--- src/rtl/alu_pkg.sv ---
// Shared opcodes and FSM state type for the shared-ALU arbiter.
package alu_pkg;

    localparam logic [2:0] ALU_AND = 3'd0;
    localparam logic [2:0] ALU_OR  = 3'd1;
    localparam logic [2:0] ALU_ADD = 3'd2;
    localparam logic [2:0] ALU_SUB = 3'd6;
    localparam logic [2:0] ALU_SLE = 3'd7;

    typedef enum logic {
        IDLE = 1'b0,
        HOLD = 1'b1
    } state_e;

endpackage

--- src/rtl/alu_share_arbiter_if.sv ---
// Request/response bundle between the two requesters and the shared-ALU arbiter.
interface alu_share_arbiter_if #(parameter int WIDTH = 32);

    logic             req0_valid;
    logic             req0_ready;
    logic [WIDTH-1:0] req0_a;
    logic [WIDTH-1:0] req0_b;
    logic [2:0]       req0_ctrl;
    logic             req1_valid;
    logic             req1_ready;
    logic [WIDTH-1:0] req1_a;
    logic [WIDTH-1:0] req1_b;
    logic [2:0]       req1_ctrl;
    logic             rsp0_valid;
    logic             rsp0_ready;
    logic             rsp1_valid;
    logic             rsp1_ready;
    logic [WIDTH-1:0] rsp_result;
    logic             rsp_zero;
    logic             busy;

    modport master (
        output req0_valid, req0_a, req0_b, req0_ctrl,
        output req1_valid, req1_a, req1_b, req1_ctrl,
        output rsp0_ready, rsp1_ready,
        input  req0_ready, req1_ready, rsp0_valid, rsp1_valid,
        input  rsp_result, rsp_zero, busy
    );

    modport slave (
        input  req0_valid, req0_a, req0_b, req0_ctrl,
        input  req1_valid, req1_a, req1_b, req1_ctrl,
        input  rsp0_ready, rsp1_ready,
        output req0_ready, req1_ready, rsp0_valid, rsp1_valid,
        output rsp_result, rsp_zero, busy
    );

endinterface

--- src/rtl/alu_share_arbiter_alu.sv ---
// Combinational ALU shared by both requesters; unknown opcodes yield zero.
module alu
    import alu_pkg::*;
#(
    parameter int WIDTH = 32
) (
    input  logic [WIDTH-1:0] Read_data_1,
    input  logic [WIDTH-1:0] Data_2,
    input  logic [2:0]       ALU_control,
    output logic [WIDTH-1:0] Result,
    output logic             Zero_flag
);

    always_comb begin
        Result = '0;
        case (ALU_control)
            ALU_AND: Result = Read_data_1 & Data_2;
            ALU_OR:  Result = Read_data_1 | Data_2;
            ALU_ADD: Result = Read_data_1 + Data_2;
            ALU_SUB: Result = Read_data_1 - Data_2;
            ALU_SLE: Result = (Read_data_1 > Data_2) ? '0 : {{(WIDTH-1){1'b0}}, 1'b1};
            default: Result = '0;
        endcase
        Zero_flag = (Result == '0);
    end

endmodule

--- src/rtl/alu_share_arbiter.sv ---
// Arbitrates two valid/ready requesters onto one ALU and returns a registered
// result to the granted port only.
//   state | meaning
//   IDLE  | no result held, any valid request is accepted
//   HOLD  | result held for owner until its rsp_ready
module alu_share_arbiter
    import alu_pkg::*;
#(
    parameter int WIDTH = 32,
    parameter bit RR_EN = 1'b1
) (
    input logic                 clk,
    input logic                 rst_n,
    alu_share_arbiter_if.slave  bus
);

    state_e           state_q, state_d;
    logic             owner_q, owner_d;
    logic             rr_ptr_q, rr_ptr_d;
    logic [WIDTH-1:0] result_q, result_d;
    logic             zero_q, zero_d;

    logic             pick1;
    logic             owner_ready;
    logic             can_accept;
    logic             accept;
    logic [WIDTH-1:0] alu_a, alu_b, alu_result;
    logic [2:0]       alu_ctrl;
    logic             alu_zero;

    // Ready is a function of valids and held state only, never of ready itself.
    always_comb begin
        pick1       = bus.req1_valid & (~bus.req0_valid | (RR_EN & rr_ptr_q));
        owner_ready = owner_q ? bus.rsp1_ready : bus.rsp0_ready;
        can_accept  = (state_q == IDLE) | ((state_q == HOLD) & owner_ready);
        bus.req0_ready = can_accept & bus.req0_valid & ~pick1;
        bus.req1_ready = can_accept & pick1;
        accept      = can_accept & (bus.req0_valid | bus.req1_valid);
        alu_a       = pick1 ? bus.req1_a    : bus.req0_a;
        alu_b       = pick1 ? bus.req1_b    : bus.req0_b;
        alu_ctrl    = pick1 ? bus.req1_ctrl : bus.req0_ctrl;
    end

    alu #(.WIDTH(WIDTH)) u_alu (
        .Read_data_1 (alu_a),
        .Data_2      (alu_b),
        .ALU_control (alu_ctrl),
        .Result      (alu_result),
        .Zero_flag   (alu_zero)
    );

    always_comb begin
        state_d  = state_q;
        owner_d  = owner_q;
        rr_ptr_d = rr_ptr_q;
        result_d = result_q;
        zero_d   = zero_q;
        case (state_q)
            IDLE: begin
                if (accept) state_d = HOLD;
            end
            HOLD: begin
                if (!accept && owner_ready) state_d = IDLE;
            end
            default: state_d = IDLE;
        endcase
        // Last winner loses the next tie.
        if (accept) begin
            owner_d  = pick1;
            rr_ptr_d = ~pick1;
            result_d = alu_result;
            zero_d   = alu_zero;
        end
    end

    always_ff @(posedge clk or negedge rst_n) begin
        if (!rst_n) begin
            state_q  <= IDLE;
            owner_q  <= 1'b0;
            rr_ptr_q <= 1'b0;
            result_q <= '0;
            zero_q   <= 1'b0;
        end else begin
            state_q  <= state_d;
            owner_q  <= owner_d;
            rr_ptr_q <= rr_ptr_d;
            result_q <= result_d;
            zero_q   <= zero_d;
        end
    end

    always_comb begin
        bus.rsp0_valid = (state_q == HOLD) & ~owner_q;
        bus.rsp1_valid = (state_q == HOLD) & owner_q;
        bus.rsp_result = result_q;
        bus.rsp_zero   = zero_q;
        bus.busy       = (state_q == HOLD);
    end

endmodule

--- src/flat_wrapper.sv ---
// flat-port wrapper written by rule: the top's interface ports become plain ports
module alu_share_arbiter_flat import alu_pkg::*;
#(
    parameter int WIDTH = 32,
    parameter bit RR_EN = 1'b1
)
  (clk, rst_n, bus_req0_valid, bus_req0_a, bus_req0_b, bus_req0_ctrl, bus_req1_valid, bus_req1_a, bus_req1_b, bus_req1_ctrl, bus_rsp0_ready, bus_rsp1_ready, bus_req0_ready, bus_req1_ready, bus_rsp0_valid, bus_rsp1_valid, bus_rsp_result, bus_rsp_zero, bus_busy);
  alu_share_arbiter_if #(.WIDTH(WIDTH)) bus_i ();
  input logic clk;
  input logic rst_n;
  input wire logic [$bits(bus_i.req0_valid)-1:0] bus_req0_valid;
  input wire logic [$bits(bus_i.req0_a)-1:0] bus_req0_a;
  input wire logic [$bits(bus_i.req0_b)-1:0] bus_req0_b;
  input wire logic [$bits(bus_i.req0_ctrl)-1:0] bus_req0_ctrl;
  input wire logic [$bits(bus_i.req1_valid)-1:0] bus_req1_valid;
  input wire logic [$bits(bus_i.req1_a)-1:0] bus_req1_a;
  input wire logic [$bits(bus_i.req1_b)-1:0] bus_req1_b;
  input wire logic [$bits(bus_i.req1_ctrl)-1:0] bus_req1_ctrl;
  input wire logic [$bits(bus_i.rsp0_ready)-1:0] bus_rsp0_ready;
  input wire logic [$bits(bus_i.rsp1_ready)-1:0] bus_rsp1_ready;
  output wire logic [$bits(bus_i.req0_ready)-1:0] bus_req0_ready;
  output wire logic [$bits(bus_i.req1_ready)-1:0] bus_req1_ready;
  output wire logic [$bits(bus_i.rsp0_valid)-1:0] bus_rsp0_valid;
  output wire logic [$bits(bus_i.rsp1_valid)-1:0] bus_rsp1_valid;
  output wire logic [$bits(bus_i.rsp_result)-1:0] bus_rsp_result;
  output wire logic [$bits(bus_i.rsp_zero)-1:0] bus_rsp_zero;
  output wire logic [$bits(bus_i.busy)-1:0] bus_busy;
  assign bus_i.req0_valid = bus_req0_valid;
  assign bus_i.req0_a = bus_req0_a;
  assign bus_i.req0_b = bus_req0_b;
  assign bus_i.req0_ctrl = bus_req0_ctrl;
  assign bus_i.req1_valid = bus_req1_valid;
  assign bus_i.req1_a = bus_req1_a;
  assign bus_i.req1_b = bus_req1_b;
  assign bus_i.req1_ctrl = bus_req1_ctrl;
  assign bus_i.rsp0_ready = bus_rsp0_ready;
  assign bus_i.rsp1_ready = bus_rsp1_ready;
  assign bus_req0_ready = bus_i.req0_ready;
  assign bus_req1_ready = bus_i.req1_ready;
  assign bus_rsp0_valid = bus_i.rsp0_valid;
  assign bus_rsp1_valid = bus_i.rsp1_valid;
  assign bus_rsp_result = bus_i.rsp_result;
  assign bus_rsp_zero = bus_i.rsp_zero;
  assign bus_busy = bus_i.busy;
  alu_share_arbiter #(.WIDTH(WIDTH), .RR_EN(RR_EN)) u_core (.clk(clk), .rst_n(rst_n), .bus(bus_i));
endmodule
--- config.mk ---
export PLATFORM = ihp-sg13g2
export DESIGN_NAME = alu_share_arbiter_flat
export DESIGN_NICKNAME = d
export VERILOG_FILES = /design/src/rtl/alu_pkg.sv /design/src/rtl/alu_share_arbiter_if.sv /design/src/rtl/alu_share_arbiter_alu.sv /design/src/rtl/alu_share_arbiter.sv /design/src/flat_wrapper.sv
export SDC_FILE = /design/constraint.sdc
export NUM_CORES = 1
export LEC_CHECK = 0
export ABC_AREA = 1
export BUFFER_PORTS_ARGS = -buffer_cell sg13g2_buf_2
export CAP_MARGIN = 30
export CORE_MARGIN = 20
export CORE_UTILIZATION = 45
export CTS_BUF_LIST = sg13g2_buf_4
export CTS_CLUSTER_SIZE = 5
export DETAILED_ROUTE_END_ITERATION = 6
export PLACE_DENSITY = 0.66
export SYNTH_ARGS = -nofsm -noshare
export SYNTH_HDL_FRONTEND = slang
export SYNTH_SLANG_ARGS = --single-unit
--- constraint.sdc ---
create_clock -name clk -period 4.65 [get_ports clk]
set_clock_uncertainty 0.15 [all_clocks]
set_input_delay 0.2325 -clock clk [delete_from_list [all_inputs] [get_ports clk]]
set_output_delay 0.2325 -clock clk [all_outputs]
set_load 0.02 [all_outputs]
Word-level counts from Yosys, hierarchy flattened
Cells that the tools add are included.

Register bits: 36. Input port bits: 140. Output and inout bits: 38. Logic and storage cells: 42.

Add/sub/neg operators: 2. Order comparisons: 1. Equality and inequality tests: 4. Muxes and demuxes: 9. Bitwise operators: 17. Reductions and logical operators: 4.

Operator list (number): case mux 32 bit (5 select lines) (1); 2-to-1 mux 32 bit (2); adder 32 bit (1); AND 32 bit (1); > comparator 32 bit (1); zero test 32 bit (1); OR 32 bit (1); subtractor 32 bit (1); AND 1 bit (8); == test 3 bit (second input constant) (2); 2-to-1 mux 1 bit (4); NOT 1 bit (4); == test 3 x 1 -> 1 bit (second input constant) (1); == test 3 x 2 -> 1 bit (second input constant) (1); zero test 3 bit (1); 2-to-1 mux 3 bit (1); OR 1 bit (3); case mux 1 bit (2 select lines) (1); logical AND 1 bit (1); zero test 1 bit (1).

Longest topological paths before layout
Gate-level depths: netlist of run 1.

Depth after elaboration: 8. Gate-level depth with buffers: 43. Gate-level depth less buffers: 41.

Cells and area by module
From an unflattened synthesis of run 1, not the netlist that was laid out.

Cell total of the unflattened synthesis: 1001. Area, all modules: 10463.3 um^2.

Modules (own cells, without submodules): alu (instances 1, cells an instance 753, area an instance 6186.7 um^2, seq. area each 0.0 um^2); alu_share_arbiter (instances 1, cells an instance 248, area an instance 4276.5 um^2, seq. area each 1763.6 um^2).

Least setup slack after synthesis of run 1
No wires, ideal clock.

Path kind: input port to flip-flop. From: input port bus_req1_valid. To: register u_core.zero_q, in the netlist u_core.bus.rsp_zero. Setup time: 117 ps. Arrival: 2709 ps. Required time: 4383 ps. Setup slack: 1674 ps. Cell stages on the path: 35. Path buffers: 10. Cell sequence: buf_8 > nand2_2 > buf_8 > buf_16 > buf_16 > buf_16 > buf_16 > buf_16 > buf_16 > buf_16 > buf_16 > o21ai_1 > nor2_1 > inv_2 > nor2_2 > o21ai_1 > a21oi_1 > nand3b_1 > nor3_2 > nand4_1 > nor3_2 > nor2b_1 > nand2_1 > nor2_2 > nand3_1 > nor2_1 > nand2_1 > nor2_2 > nand3_1 > nor2_1 > nor2b_2 > nand3_1 > nor2b_2 > nand2_2 > nand2_2.

Cells in the longest elaborated chain, start to end: 6. Elaborated cells on any way between the ends: 19. Classes of those cells: add/sub: 2; order compare: 1; eq/ne: 4; mux: 5; bitwise: 5; reduce/logical: 2.

Ends and longest elaborated chain: start: declaration (line flat_wrapper.sv:15) `input wire logic [$bits(bus_i.req1_valid)-1:0] bus_req1_valid;`; AND 1 bit (line alu_share_arbiter.sv:33) `pick1 = bus.req1_valid & (~bus.req0_valid | (RR_EN & rr_ptr_q));`; 2-to-1 mux 32 bit (on tied branches) (line alu_share_arbiter.sv:39, alu_share_arbiter.sv:40); > comparator 32 bit (line alu_share_arbiter_alu.sv:21) `ALU_SLE: Result = (Read_data_1 > Data_2) ? '0 : {{(WIDTH-1){1'b0}}, 1'b1};`; 2-to-1 mux 1 bit (line alu_share_arbiter_alu.sv:21); case mux 32 bit (5 select lines) (line alu_share_arbiter_alu.sv:16) `case (ALU_control)`; zero test 32 bit (line alu_share_arbiter_alu.sv:24) `Zero_flag = (Result == '0);`; end signal: assignment (line alu_share_arbiter.sv:88) `zero_q <= zero_d;`; end: declaration (line alu_share_arbiter.sv:21) `logic zero_q, zero_d;`.

Parallel ways exist; a longest one is shown, timed or not. A chain may end at the register's enable or synchronous reset.

Final worst setup path of run 1
From: register u_core.rr_ptr_q. To: register u_core.zero_q, in the netlist u_core.bus.rsp_zero.

Cells in the longest elaborated chain, start to end: 7. Elaborated cells on any way between the ends: 18. Classes of those cells: add/sub: 2; order compare: 1; eq/ne: 4; mux: 5; bitwise: 4; reduce/logical: 2.

Ends and longest elaborated chain: start: declaration (line alu_share_arbiter.sv:19) `logic rr_ptr_q, rr_ptr_d;`; start signal: assignment (line alu_share_arbiter.sv:86) `rr_ptr_q <= rr_ptr_d;`; OR 1 bit * (line alu_share_arbiter.sv:33); AND 1 bit * (line alu_share_arbiter.sv:33); 2-to-1 mux 32 bit (on tied branches) (line alu_share_arbiter.sv:39, alu_share_arbiter.sv:40); > comparator 32 bit (line alu_share_arbiter_alu.sv:21); 2-to-1 mux 1 bit (line alu_share_arbiter_alu.sv:21); case mux 32 bit (5 select lines) * (line alu_share_arbiter_alu.sv:16); zero test 32 bit * (line alu_share_arbiter_alu.sv:24).

Every way passes the cells marked *; elsewhere a longest branch is shown, timed or not.

==> impl_metrics.json, run 1 <==
{
  "status": "finished clean",
  "cts_made_buffers": 9,
  "syn_inst": 1059,
  "drive_gt1_share_pct": 27.1,
  "fillCellCount": 1581,
  "die_h_um": 197,
  "cts_tree": "done",
  "swShare_pct": 45.6,
  "cts.sinks": 36,
  "ys_types": 34,
  "seqPwrFrac_pct": 30.7,
  "leakage_uw": 0.734,
  "clk_pin_slew_ps": 40,
  "slew_headroom_pct": 81.0,
  "overflow": 0,
  "tap_cells": 0,
  "worstSetupEndpointType": "register",
  "ir_drop_mv": 7.77,
  "diodes": 0,
  "io_pins": 178,
  "tns_ps": 0,
  "synth_nets": 1199,
  "clockBufferDepth": 2,
  "crit_fanout": 8,
  "critPathLaunchType": "register",
  "antenna_found_initial": 0,
  "clock.fmax_ghz": 0.259,
  "min_path_type": "in2async",
  "drt_iter0_markers": 323,
  "grt_usage_pct": 9.49,
  "clockRootBuffer": "buf_4",
  "holdBufCountCts": 0,
  "core-area_sq_um": 23700,
  "ys.flop_type": "dfrbpq_1",
  "grt_pass1_wl_um": 43800,
  "layout_common_cells": "177 x buf_2, 147 x nor2_1, 144 x nand2_1",
  "fin_hold_ws_ps": 40.0,
  "initial_core_util_pct": 47.0,
  "worstSetupPathType": "reg2reg",
  "synth_warnings": 1,
  "fin_cells": 1266,
  "finalHoldViolations": 0,
  "arrival_ps": 3820,
  "power_frac_clock_pct": 7.4,
  "fin_total_pwr_uw": 2130,
  "required_ps": 4610,
  "syn2layout_area_growth_pct": 11.9,
  "postCtsSetupBuffers": 0,
  "comb_power_share_pct": 61.8,
  "hpwl_um": 24500,
  "fin_crit_sh_pct": 82.9,
  "grt_pass1_vias": 7233,
  "post-route-drc-count": 0,
  "port_buffers": 177,
  "synth_top_cell_area_share_pct": 15.8,
  "num_vias": 7110,
  "grt_max_degree": 9,
  "crit_top_cell": "nand2_2",
  "drtAntennaViolNets": 0,
  "p_sw_uw": 971,
  "dr.pass1.iters": 5,
  "setup_viol": 0,
  "synth_area_leader_cell": "dfrbpq_1",
  "drv_cap": 0,
  "routed_wl_um": 28300,
  "layout_commonest_cell": "buf_2",
  "rsz0062_at_grt": "false",
  "place_inst": 1253,
  "clk_latency_ps": 230,
  "wl_per_cell_um": 22.4,
  "ctsResizeCount": 0,
  "ys_seq_area_share_pct": 15.8,
  "die_w_um": 197,
  "slowest_delay_ps": 310,
  "slowest_stage": "o21ai_1",
  "nets": 1404,
  "min_period_ps": 3850,
  "place_congestion": 0.577,
  "timing.rr.end": "u_core.bus.rsp_zero$_DFFE_PN0P_",
  "timing.final.ws_setup_ps": 795,
  "drv_fanout": 0,
  "rrSetupSlack_ps": 800,
  "netlist_area_sq_um": 11200,
  "internal-power_uw": 1160,
  "post-place-ws_ps": 738,
  "synth_seq_cells": 36,
  "reg2reg_depth": 30,
  "ctsHtreeMaxLevel": 3,
  "powerDensity_nw_per_um2": 171,
  "rows": 40,
  "die_area_sq_um": 39000,
  "slew_violations": 0,
  "synth.top_cells.by_area": "dfrbpq_1 16%, nor2_1 9.6%, nand2_1 9.4%",
  "worst_pin_slew_ps": 476,
  "via_per_inst": 5.62,
  "r2r_start": "u_core.rr_ptr_q$_DFFE_PN0P_",
  "syn_avg_cell_area_sq_um": 10.5
}
[logic make-up (layout without fill, tap and decap cells)]
family / count (synthesis) / count (layout) / share of synthesized area [%]
buf+inv: 156 / 363 / 13.6
mux: 12 / 12 / 1.98
flops: 36 / 36 / 15.8
simple gates: 644 / 644 / 50.6
compound gates: 211 / 211 / 18.0
[worst max path at each step]
stage / end / from / depth (start not counted) / slack, ps
2_1_floorplan: u_core.bus.rsp_zero$_DFFE_PN0P_ / bus_req1_valid / 35 / 1670
3_3_place_gp: u_core.bus.rsp_zero$_DFFE_PN0P_ / bus_req0_valid / 30 / 800
3_5_place_dp: u_core.bus.rsp_zero$_DFFE_PN0P_ / bus_req0_valid / 30 / 740
4_1_cts: u_core.bus.rsp_zero$_DFFE_PN0P_ / u_core.rr_ptr_q$_DFFE_PN0P_ / 30 / 810
5_1_grt: u_core.bus.rsp_zero$_DFFE_PN0P_ / u_core.rr_ptr_q$_DFFE_PN0P_ / 30 / 460
6_report: u_core.bus.rsp_zero$_DFFE_PN0P_ / u_core.rr_ptr_q$_DFFE_PN0P_ / 30 / 800
[power by group through the flow]
stage | combinational (uW) | sequential [uW] | clock, uW
4_1_cts | 1320 | 657 | 161
2_1_floorplan | 943 | 721 | 0
5_1_grt | 1460 | 666 | 173
3_5_place_dp | 1310 | 660 | 0
6_report | 1320 | 655 | 158
3_3_place_gp | 1300 | 660 | 0
[flip-flops by register name, summed over array words and instances, names as in the netlist]
name and count:
u_core.rr_ptr_q 1, u_core.owner_q 1, u_core.bus.busy 1, u_core.bus.rsp_result 32
u_core.bus.rsp_zero 1
[per-layer routing]
metal | GRT usage (%) | routed length, um | vias up
Metal1 | - | - | 3865
Metal4 | 0.148 | 809 | 2
Metal5 | 0 | 19 | -
Metal2 | 21.8 | 14000 | 3103
Metal3 | 16.6 | 13500 | 140
[final cells by class]
type / count / area [sq um] / share of cell area [%]
Timing Repair Buffer: 230 / 1990 / 15.9
Clock buffer: 9 / 131 / 1.05
Inverter: 120 / 708 / 5.67
Multi-Input combinational cell: 867 / 7880 / 63.1
Clock inverter: 4 / 21.8 / 0.174
Sequential cell: 36 / 1760 / 14.1
[cell usage after synthesis (6+ instances only)]
cell type and instances:
nand4_1 6, nand2_2 83, a22oi_1 13, inv_2 21
dfrbpq_1 36, nor2_2 30, nor2_1 147, buf_8 13
nand2b_1 87, o21ai_1 105, inv_1 96, nor2b_1 21
nor3_1 15, a21oi_1 79, nand2_1 144, a221oi_1 6
mux2_1 10, nor2b_2 6, buf_1 9, buf_16 8
nand3_1 79
[worst max-delay path: cells and delay by family (launching register included)]
family,cells,cell delay [ps]
AO/OA/AOI/OAI,3,530
buffers and inverters,7,1120
AND/OR/NAND/NOR,20,1730
flip-flops,1,190
[metrics by stage]
stage                     instance area, sq um  utilization (%)
after detailed placement                 12300             52.0
after floorplan                          11200                -
after global placement                   12300             52.0
final                                    12500             52.6
after global routing                     12500             52.6
after CTS                                12500             52.6
Power figures use the tool's default switching activity.
==> run 2, diff against run 1 <==
==> constraint.sdc (replaced) <==
create_clock -name clk -period 4 [get_ports clk]
set_clock_uncertainty 0.15 [all_clocks]
set_input_delay 0.2 -clock clk [delete_from_list [all_inputs] [get_ports clk]]
set_output_delay 0.2 -clock clk [all_outputs]
set_load 0.02 [all_outputs]
==> run 2 against run 1 <==
Effect of this change:
- register-to-register slack worse by 200 ps
- global-route usage is 0.12 points lower
- sequential share of layout area is 0.053 points lower
- clock power is 14% higher
- utilization is 0.20 points higher
- setup slack worse by 200 ps
==> impl_metrics.json, run 2 (synthesis gave the netlist of run 1 again) <==
{
  "cts_tree": "done",
  "fin_crit_sh_pct": 85.0,
  "wl_per_cell_um": 22.2,
  "arrival_ps": 3370,
  "startpoint": "u_core.rr_ptr_q$_DFFE_PN0P_",
  "grt_pass1_vias": 7158,
  "p_sw_uw": 1130,
  "r2r_start": "u_core.rr_ptr_q$_DFFE_PN0P_",
  "diodes": 0,
  "reg2reg_depth": 31,
  "swShare_pct": 45.5,
  "clock.fmax_ghz": 0.294,
  "crit_fanout": 8,
  "grt_usage_pct": 9.37,
  "comb_power_share_pct": 62.2,
  "syn2layout_area_growth_pct": 12.4,
  "tns_ps": 0,
  "grt_max_degree": 9,
  "overflow": 0,
  "slew_headroom_pct": 88.7,
  "power_frac_clock_pct": 7.3,
  "worst_pin_slew_ps": 284,
  "via_per_inst": 5.62,
  "drtAntennaViolNets": 0,
  "clk_pin_slew_ps": 40,
  "slew_violations": 0,
  "min_path_type": "in2reg",
  "ir_drop_mv": 13.0,
  "cp.depth": 31,
  "drv_cap": 0,
  "ctsHtreeMaxLevel": 3,
  "rows": 40,
  "min_period_ps": 3400,
  "grt_pass1_wl_um": 43400,
  "seqPwrFrac_pct": 30.6,
  "antenna_found_initial": 0,
  "post-route-drc-count": 0,
  "rrSetupSlack_ps": 600,
  "worstSetupEndpointType": "register",
  "die_h_um": 197,
  "cts_made_buffers": 9,
  "drt_iter0_markers": 302,
  "clockBufferDepth": 2,
  "cts.sinks": 36,
  "drive_gt1_share_pct": 27.2,
  "clockRootBuffer": "buf_4",
  "finalHoldViolations": 0,
  "num_vias": 7138,
  "place_congestion": 0.574,
  "holdBufCountCts": 0,
  "tap_cells": 0,
  "critPathTopFamily": "simple AND/OR/NAND/NOR gates",
  "slowest_stage": "buf_1",
  "critPathLaunchType": "register",
  "dr.pass1.iters": 5,
  "status": "finished clean",
  "timing.rr.end": "u_core.bus.rsp_zero$_DFFE_PN0P_",
  "nets": 1409,
  "crit_end": "u_core.bus.rsp_zero$_DFFE_PN0P_",
  "die_w_um": 197,
  "core-area_sq_um": 23700,
  "drv_fanout": 0,
  "layout_common_cells": "179 x buf_2, 147 x nor2_1, 144 x nand2_1",
  "crit_buf_inv": 8,
  "initial_core_util_pct": 47.0,
  "clk_latency_ps": 230,
  "die_area_sq_um": 39000,
  "routed_wl_um": 28200,
  "rsz0062_at_grt": "false",
  "port_buffers": 177,
  "fin_hold_ws_ps": 48.6,
  "required_ps": 3960,
  "worstSetupPathType": "reg2reg",
  "internal-power_uw": 1350,
  "postCtsSetupBuffers": 0,
  "hpwl_um": 24300,
  "leakage_uw": 0.742,
  "io_pins": 178,
  "slowest_delay_ps": 210,
  "layout_commonest_cell": "buf_2",
  "ctsResizeCount": 0,
  "powerDensity_nw_per_um2": 198,
  "setup_viol": 0,
  "largest_reg_flops": 32
}
==> run 2: per-stage QoR <==
stage          area [sq um]  cells  utilization, %  worst slack (ps)  power, uW
6_report              12500   1271            52.8               598       2480
5_1_grt               12500   1271            52.8               215       2680
4_1_cts               12500   1271            52.8               587       2480
3_5_place_dp          12400   1258            52.2               535       2300
3_3_place_gp          12400   1258            52.2               550       2290
2_1_floorplan         11200   1059               -              1040       1930
==> run 2: power groups by stage <==
stage / sequential (uW) / clock, uW / combinational, uW
4_1_cts: 759 / 182 / 1540
3_3_place_gp: 763 / 0 / 1520
5_1_grt: 770 / 196 / 1710
6_report: 758 / 180 / 1540
3_5_place_dp: 764 / 0 / 1540
2_1_floorplan: 838 / 0 / 1100
==> run 2: layout make-up <==
type	instances	area [sq um]
clock buffers	9	131
multi-input cells	867	7880
fillers	1548	11200
repair buffers	235	2040
flip-flops and latches	36	1760
inverters	120	708
clock inverters	4	21.8
==> run 2: how the worst min path moves through the flow <==
stage | start | end | slack, ps | depth (start not counted)
floorplan | u_core.rr_ptr_q$_DFFE_PN0P_ | u_core.rr_ptr_q$_DFFE_PN0P_ | 140 | 2
CTS | bus_req0_valid | u_core.bus.busy$_DFF_PN0_ | 40 | 3
global route | bus_req0_valid | u_core.bus.busy$_DFF_PN0_ | 50 | 3
detailed placement | u_core.bus.rsp_result[31]$_DFFE_PN0P_ | u_core.bus.rsp_result[31]$_DFFE_PN0P_ | 140 | 2
global placement | u_core.bus.rsp_result[31]$_DFFE_PN0P_ | u_core.bus.rsp_result[31]$_DFFE_PN0P_ | 140 | 2
finish | bus_req0_valid | u_core.bus.busy$_DFF_PN0_ | 50 | 3
==> run 2: layer usage <==
layer	track usage, %	routed length [um]	part of all wire (%)
Metal3	16.1	13200	47
Metal2	22.0	14300	51
Metal5	0	6	0.021
Metal4	0	718	2.5
==> run 2: worst min-delay path: cells and delay by family <==
family / cells / cell delay (ps)
and+or+nand+nor: 1 / 50
buffers and inverters: 2 / 120
==> run 3, diff against run 2 <==
--- a/config.mk
+++ b/config.mk
@@ -5,15 +5,15 @@
 export SDC_FILE = /design/constraint.sdc
 export NUM_CORES = 1
 export LEC_CHECK = 0
-export ABC_AREA = 1
+export ABC_AREA = 0
 export BUFFER_PORTS_ARGS = -buffer_cell sg13g2_buf_2
 export CAP_MARGIN = 30
-export CORE_MARGIN = 20
+export CORE_MARGIN = 18
 export CORE_UTILIZATION = 45
 export CTS_BUF_LIST = sg13g2_buf_4
 export CTS_CLUSTER_SIZE = 5
 export DETAILED_ROUTE_END_ITERATION = 6
-export PLACE_DENSITY = 0.66
+export PLACE_DENSITY = 0.62
 export SYNTH_ARGS = -nofsm -noshare
 export SYNTH_HDL_FRONTEND = slang
 export SYNTH_SLANG_ARGS = --single-unit
==> run 3 against run 2 <==
Effect of this change:
- wire length is 86% higher
- worst hold slack worse by 13 ps
- clock-buffer cell count stayed put
- setup slack worse by 190 ps
- register-to-register slack worse by 190 ps
- critical endpoint unchanged
- clock power is 6% lower
- largest power group unchanged
- flip-flop and latch count stayed put
==> impl_metrics.json, run 3 <==
{
  "route.metal3.wl_um": 25200,
  "crit_buf_inv": 4,
  "cts_made_buffers": 9,
  "holdBufCountCts": 0,
  "grt_pass1_wl_um": 78800,
  "leakage_uw": 1.39,
  "die_h_um": 237,
  "num_vias": 11900,
  "diodes": 0,
  "crit_fanout": 8,
  "synth_top_cell_area_share_pct": 9.72,
  "io_pins": 178,
  "fin_hold_ws_ps": 35.5,
  "critical_path.cell_chain": "nand2b_2 > buf_1 > buf_1 > buf_1 > buf_1 > a21oi_1 > nor4_1 > o21ai_1 > nor4_1 > o21ai_1 > a21oi_2 > nor4_1 > nor3_2 > a21oi_2 > mux2_1 > nand4_1 > a221oi_1 > and4_1 > a21o_1",
  "required_ps": 3960,
  "setup_viol": 0,
  "finalHoldViolations": 0,
  "port_buffers": 177,
  "hpwl_um": 44400,
  "fin_crit_sh_pct": 89.7,
  "cts.sinks": 36,
  "rows": 52,
  "clk_latency_ps": 220,
  "status": "finished clean",
  "multiInputGateArea_sq_um": 13400,
  "clock.fmax_ghz": 0.279,
  "drive_gt1_share_pct": 13.3,
  "grt_max_degree": 9,
  "syn2layout_area_growth_pct": -0.410,
  "worstSetupPathType": "reg2reg",
  "drv_fanout": 0,
  "ys_types": 38,
  "crit_top_cell": "buf_1",
  "routed.top_layer": "Metal5",
  "ys.flop_type": "dfrbpq_1",
  "wl_metal2_um": 24200,
  "slew_violations": 0,
  "rsz0062_at_grt": "false",
  "syn_avg_cell_area_sq_um": 11.1,
  "largest_reg_flops": 32,
  "ys_seq_area_share_pct": 9.72,
  "arrival_ps": 3550,
  "synth_seq_cells": 36,
  "nets": 1840,
  "die_area_sq_um": 56100,
  "fillCellCount": 2603,
  "synth.most_common_cell": "o21ai_1",
  "core-area_sq_um": 39300,
  "rrSetupSlack_ps": 410,
  "critPathLaunchType": "register",
  "drtAntennaViolNets": 0,
  "timing.rr.end": "u_core.bus.rsp_zero$_DFFE_PN0P_",
  "dr.pass1.iters": 5,
  "via_per_inst": 7.00,
  "grt_usage_pct": 11.9,
  "min_path_type": "in2async",
  "clockRootBuffer": "buf_4",
  "routed_wl_um": 52400,
  "synth_warnings": 1,
  "tns_ps": 0,
  "ctsResizeCount": 0,
  "ir_drop_mv": 6.97,
  "grt_pass1_vias": 11500,
  "clk_pin_slew_ps": 40,
  "wl_metal4_um": 2910,
  "slowest_stage": "nor4_1",
  "reg2reg_depth": 19,
  "worstSetupEndpointType": "register",
  "post-route-drc-count": 0,
  "seq_area_sq_um": 1760,
  "place_congestion": 0.540,
  "die_w_um": 237,
  "layout_common_cells": "182 x o21ai_1, 182 x buf_2, 157 x a21oi_1",
  "tap_cells": 0,
  "syn_inst": 1635,
  "postCtsSetupBuffers": 0,
  "worst_pin_slew_ps": 448,
  "antenna_found_initial": 0,
  "netlist_area_sq_um": 18100,
  "drt_iter0_markers": 938,
  "cts_tree": "done",
  "drv_cap": 0,
  "clockBufferDepth": 2,
  "synth.top_cells.by_area": "dfrbpq_1 9.7%, o21ai_1 9.1%, a21oi_1 7.8%",
  "wl_per_cell_um": 30.8,
  "min_period_ps": 3590,
  "synth_nets": 1775,
  "overflow": 0,
  "r2r_start": "u_core.rr_ptr_q$_DFFE_PN0P_",
  "initial_core_util_pct": 46.1,
  "slew_headroom_pct": 82.1,
  "synth_area_leader_cell": "dfrbpq_1",
  "critPathTopFamily": "simple AND/OR/NAND/NOR gates",
  "slowest_delay_ps": 280,
  "powerDensity_nw_per_um2": 154,
  "synth_commonest_cells": "182 x o21ai_1, 157 x a21oi_1, 150 x nand2_1",
  "ctsHtreeMaxLevel": 3
}
-- run 3: kinds of logic (layout without fill, tap and decap cells) --
family	Yosys count	after routing	share of synthesized area (%)
AOI/OAI and AO/OA	495	495	28.0
buffers and inverters	291	358	16.4
xor gates and xnor gates	72	72	5.76
DFF	36	36	9.72
muxes	63	63	6.30
and+or+nand+nor	678	678	33.8
-- run 3: worst max-delay path by stage --
stage,to,cells after the start,from
4_1_cts,u_core.bus.rsp_zero$_DFFE_PN0P_,19,u_core.rr_ptr_q$_DFFE_PN0P_
2_1_floorplan,u_core.bus.rsp_zero$_DFFE_PN0P_,21,bus_req0_valid
3_5_place_dp,u_core.bus.rsp_zero$_DFFE_PN0P_,20,bus_req0_valid
5_1_grt,u_core.bus.rsp_zero$_DFFE_PN0P_,19,u_core.rr_ptr_q$_DFFE_PN0P_
3_3_place_gp,u_core.bus.rsp_zero$_DFFE_PN0P_,20,bus_req0_valid
6_report,u_core.bus.rsp_zero$_DFFE_PN0P_,19,u_core.rr_ptr_q$_DFFE_PN0P_
-- run 3: worst register-to-register path, stage by stage, from the launching register on --
cell	delay (ps)
dfrbpq_1	210
nand2b_2	160
buf_1	240
buf_1	150
buf_1	170
buf_1	230
a21oi_1	130
nor4_1	280
o21ai_1	140
nor4_1	170
o21ai_1	130
a21oi_2	140
nor4_1	90
nor3_2	150
a21oi_2	100
mux2_1	140
nand4_1	220
a221oi_1	180
and4_1	200
a21o_1	100
-- run 3: metal layers --
metal | up-vias | track usage [%]
Metal1 | 5795 | -
Metal2 | 5615 | 27.2
Metal3 | 499 | 20.6
Metal4 | 11 | 0.614
Metal5 | - | 0
-- run 3: where the power goes --
part / switching (uW) / internal [uW] / total (uW)
combinational: 1150 / 691 / 1850
sequential: 59.0 / 706 / 765
clock: 82.3 / 85.3 / 169
total: 1300 / 1480 / 2780
-- run 3: final cells by class --
type	count	area share, %
Multi-Input combinational cell	1308	74.2
Clock buffer	9	0.723
Inverter	49	1.51
Clock inverter	4	0.120
Sequential cell	36	9.76
Timing Repair Buffer	296	13.7
-- run 3: stage by stage --
step	cells	total power [uW]	setup slack [ps]	area, sq um	utilization, %
3_5_place_dp	1689	2580	436	17900	45.5
2_1_floorplan	1635	2190	1350	18100	-
3_3_place_gp	1689	2550	450	17900	45.5
6_report	1702	2780	411	18100	45.9
5_1_grt	1702	2960	129	18100	45.9
4_1_cts	1702	2750	474	18100	45.9
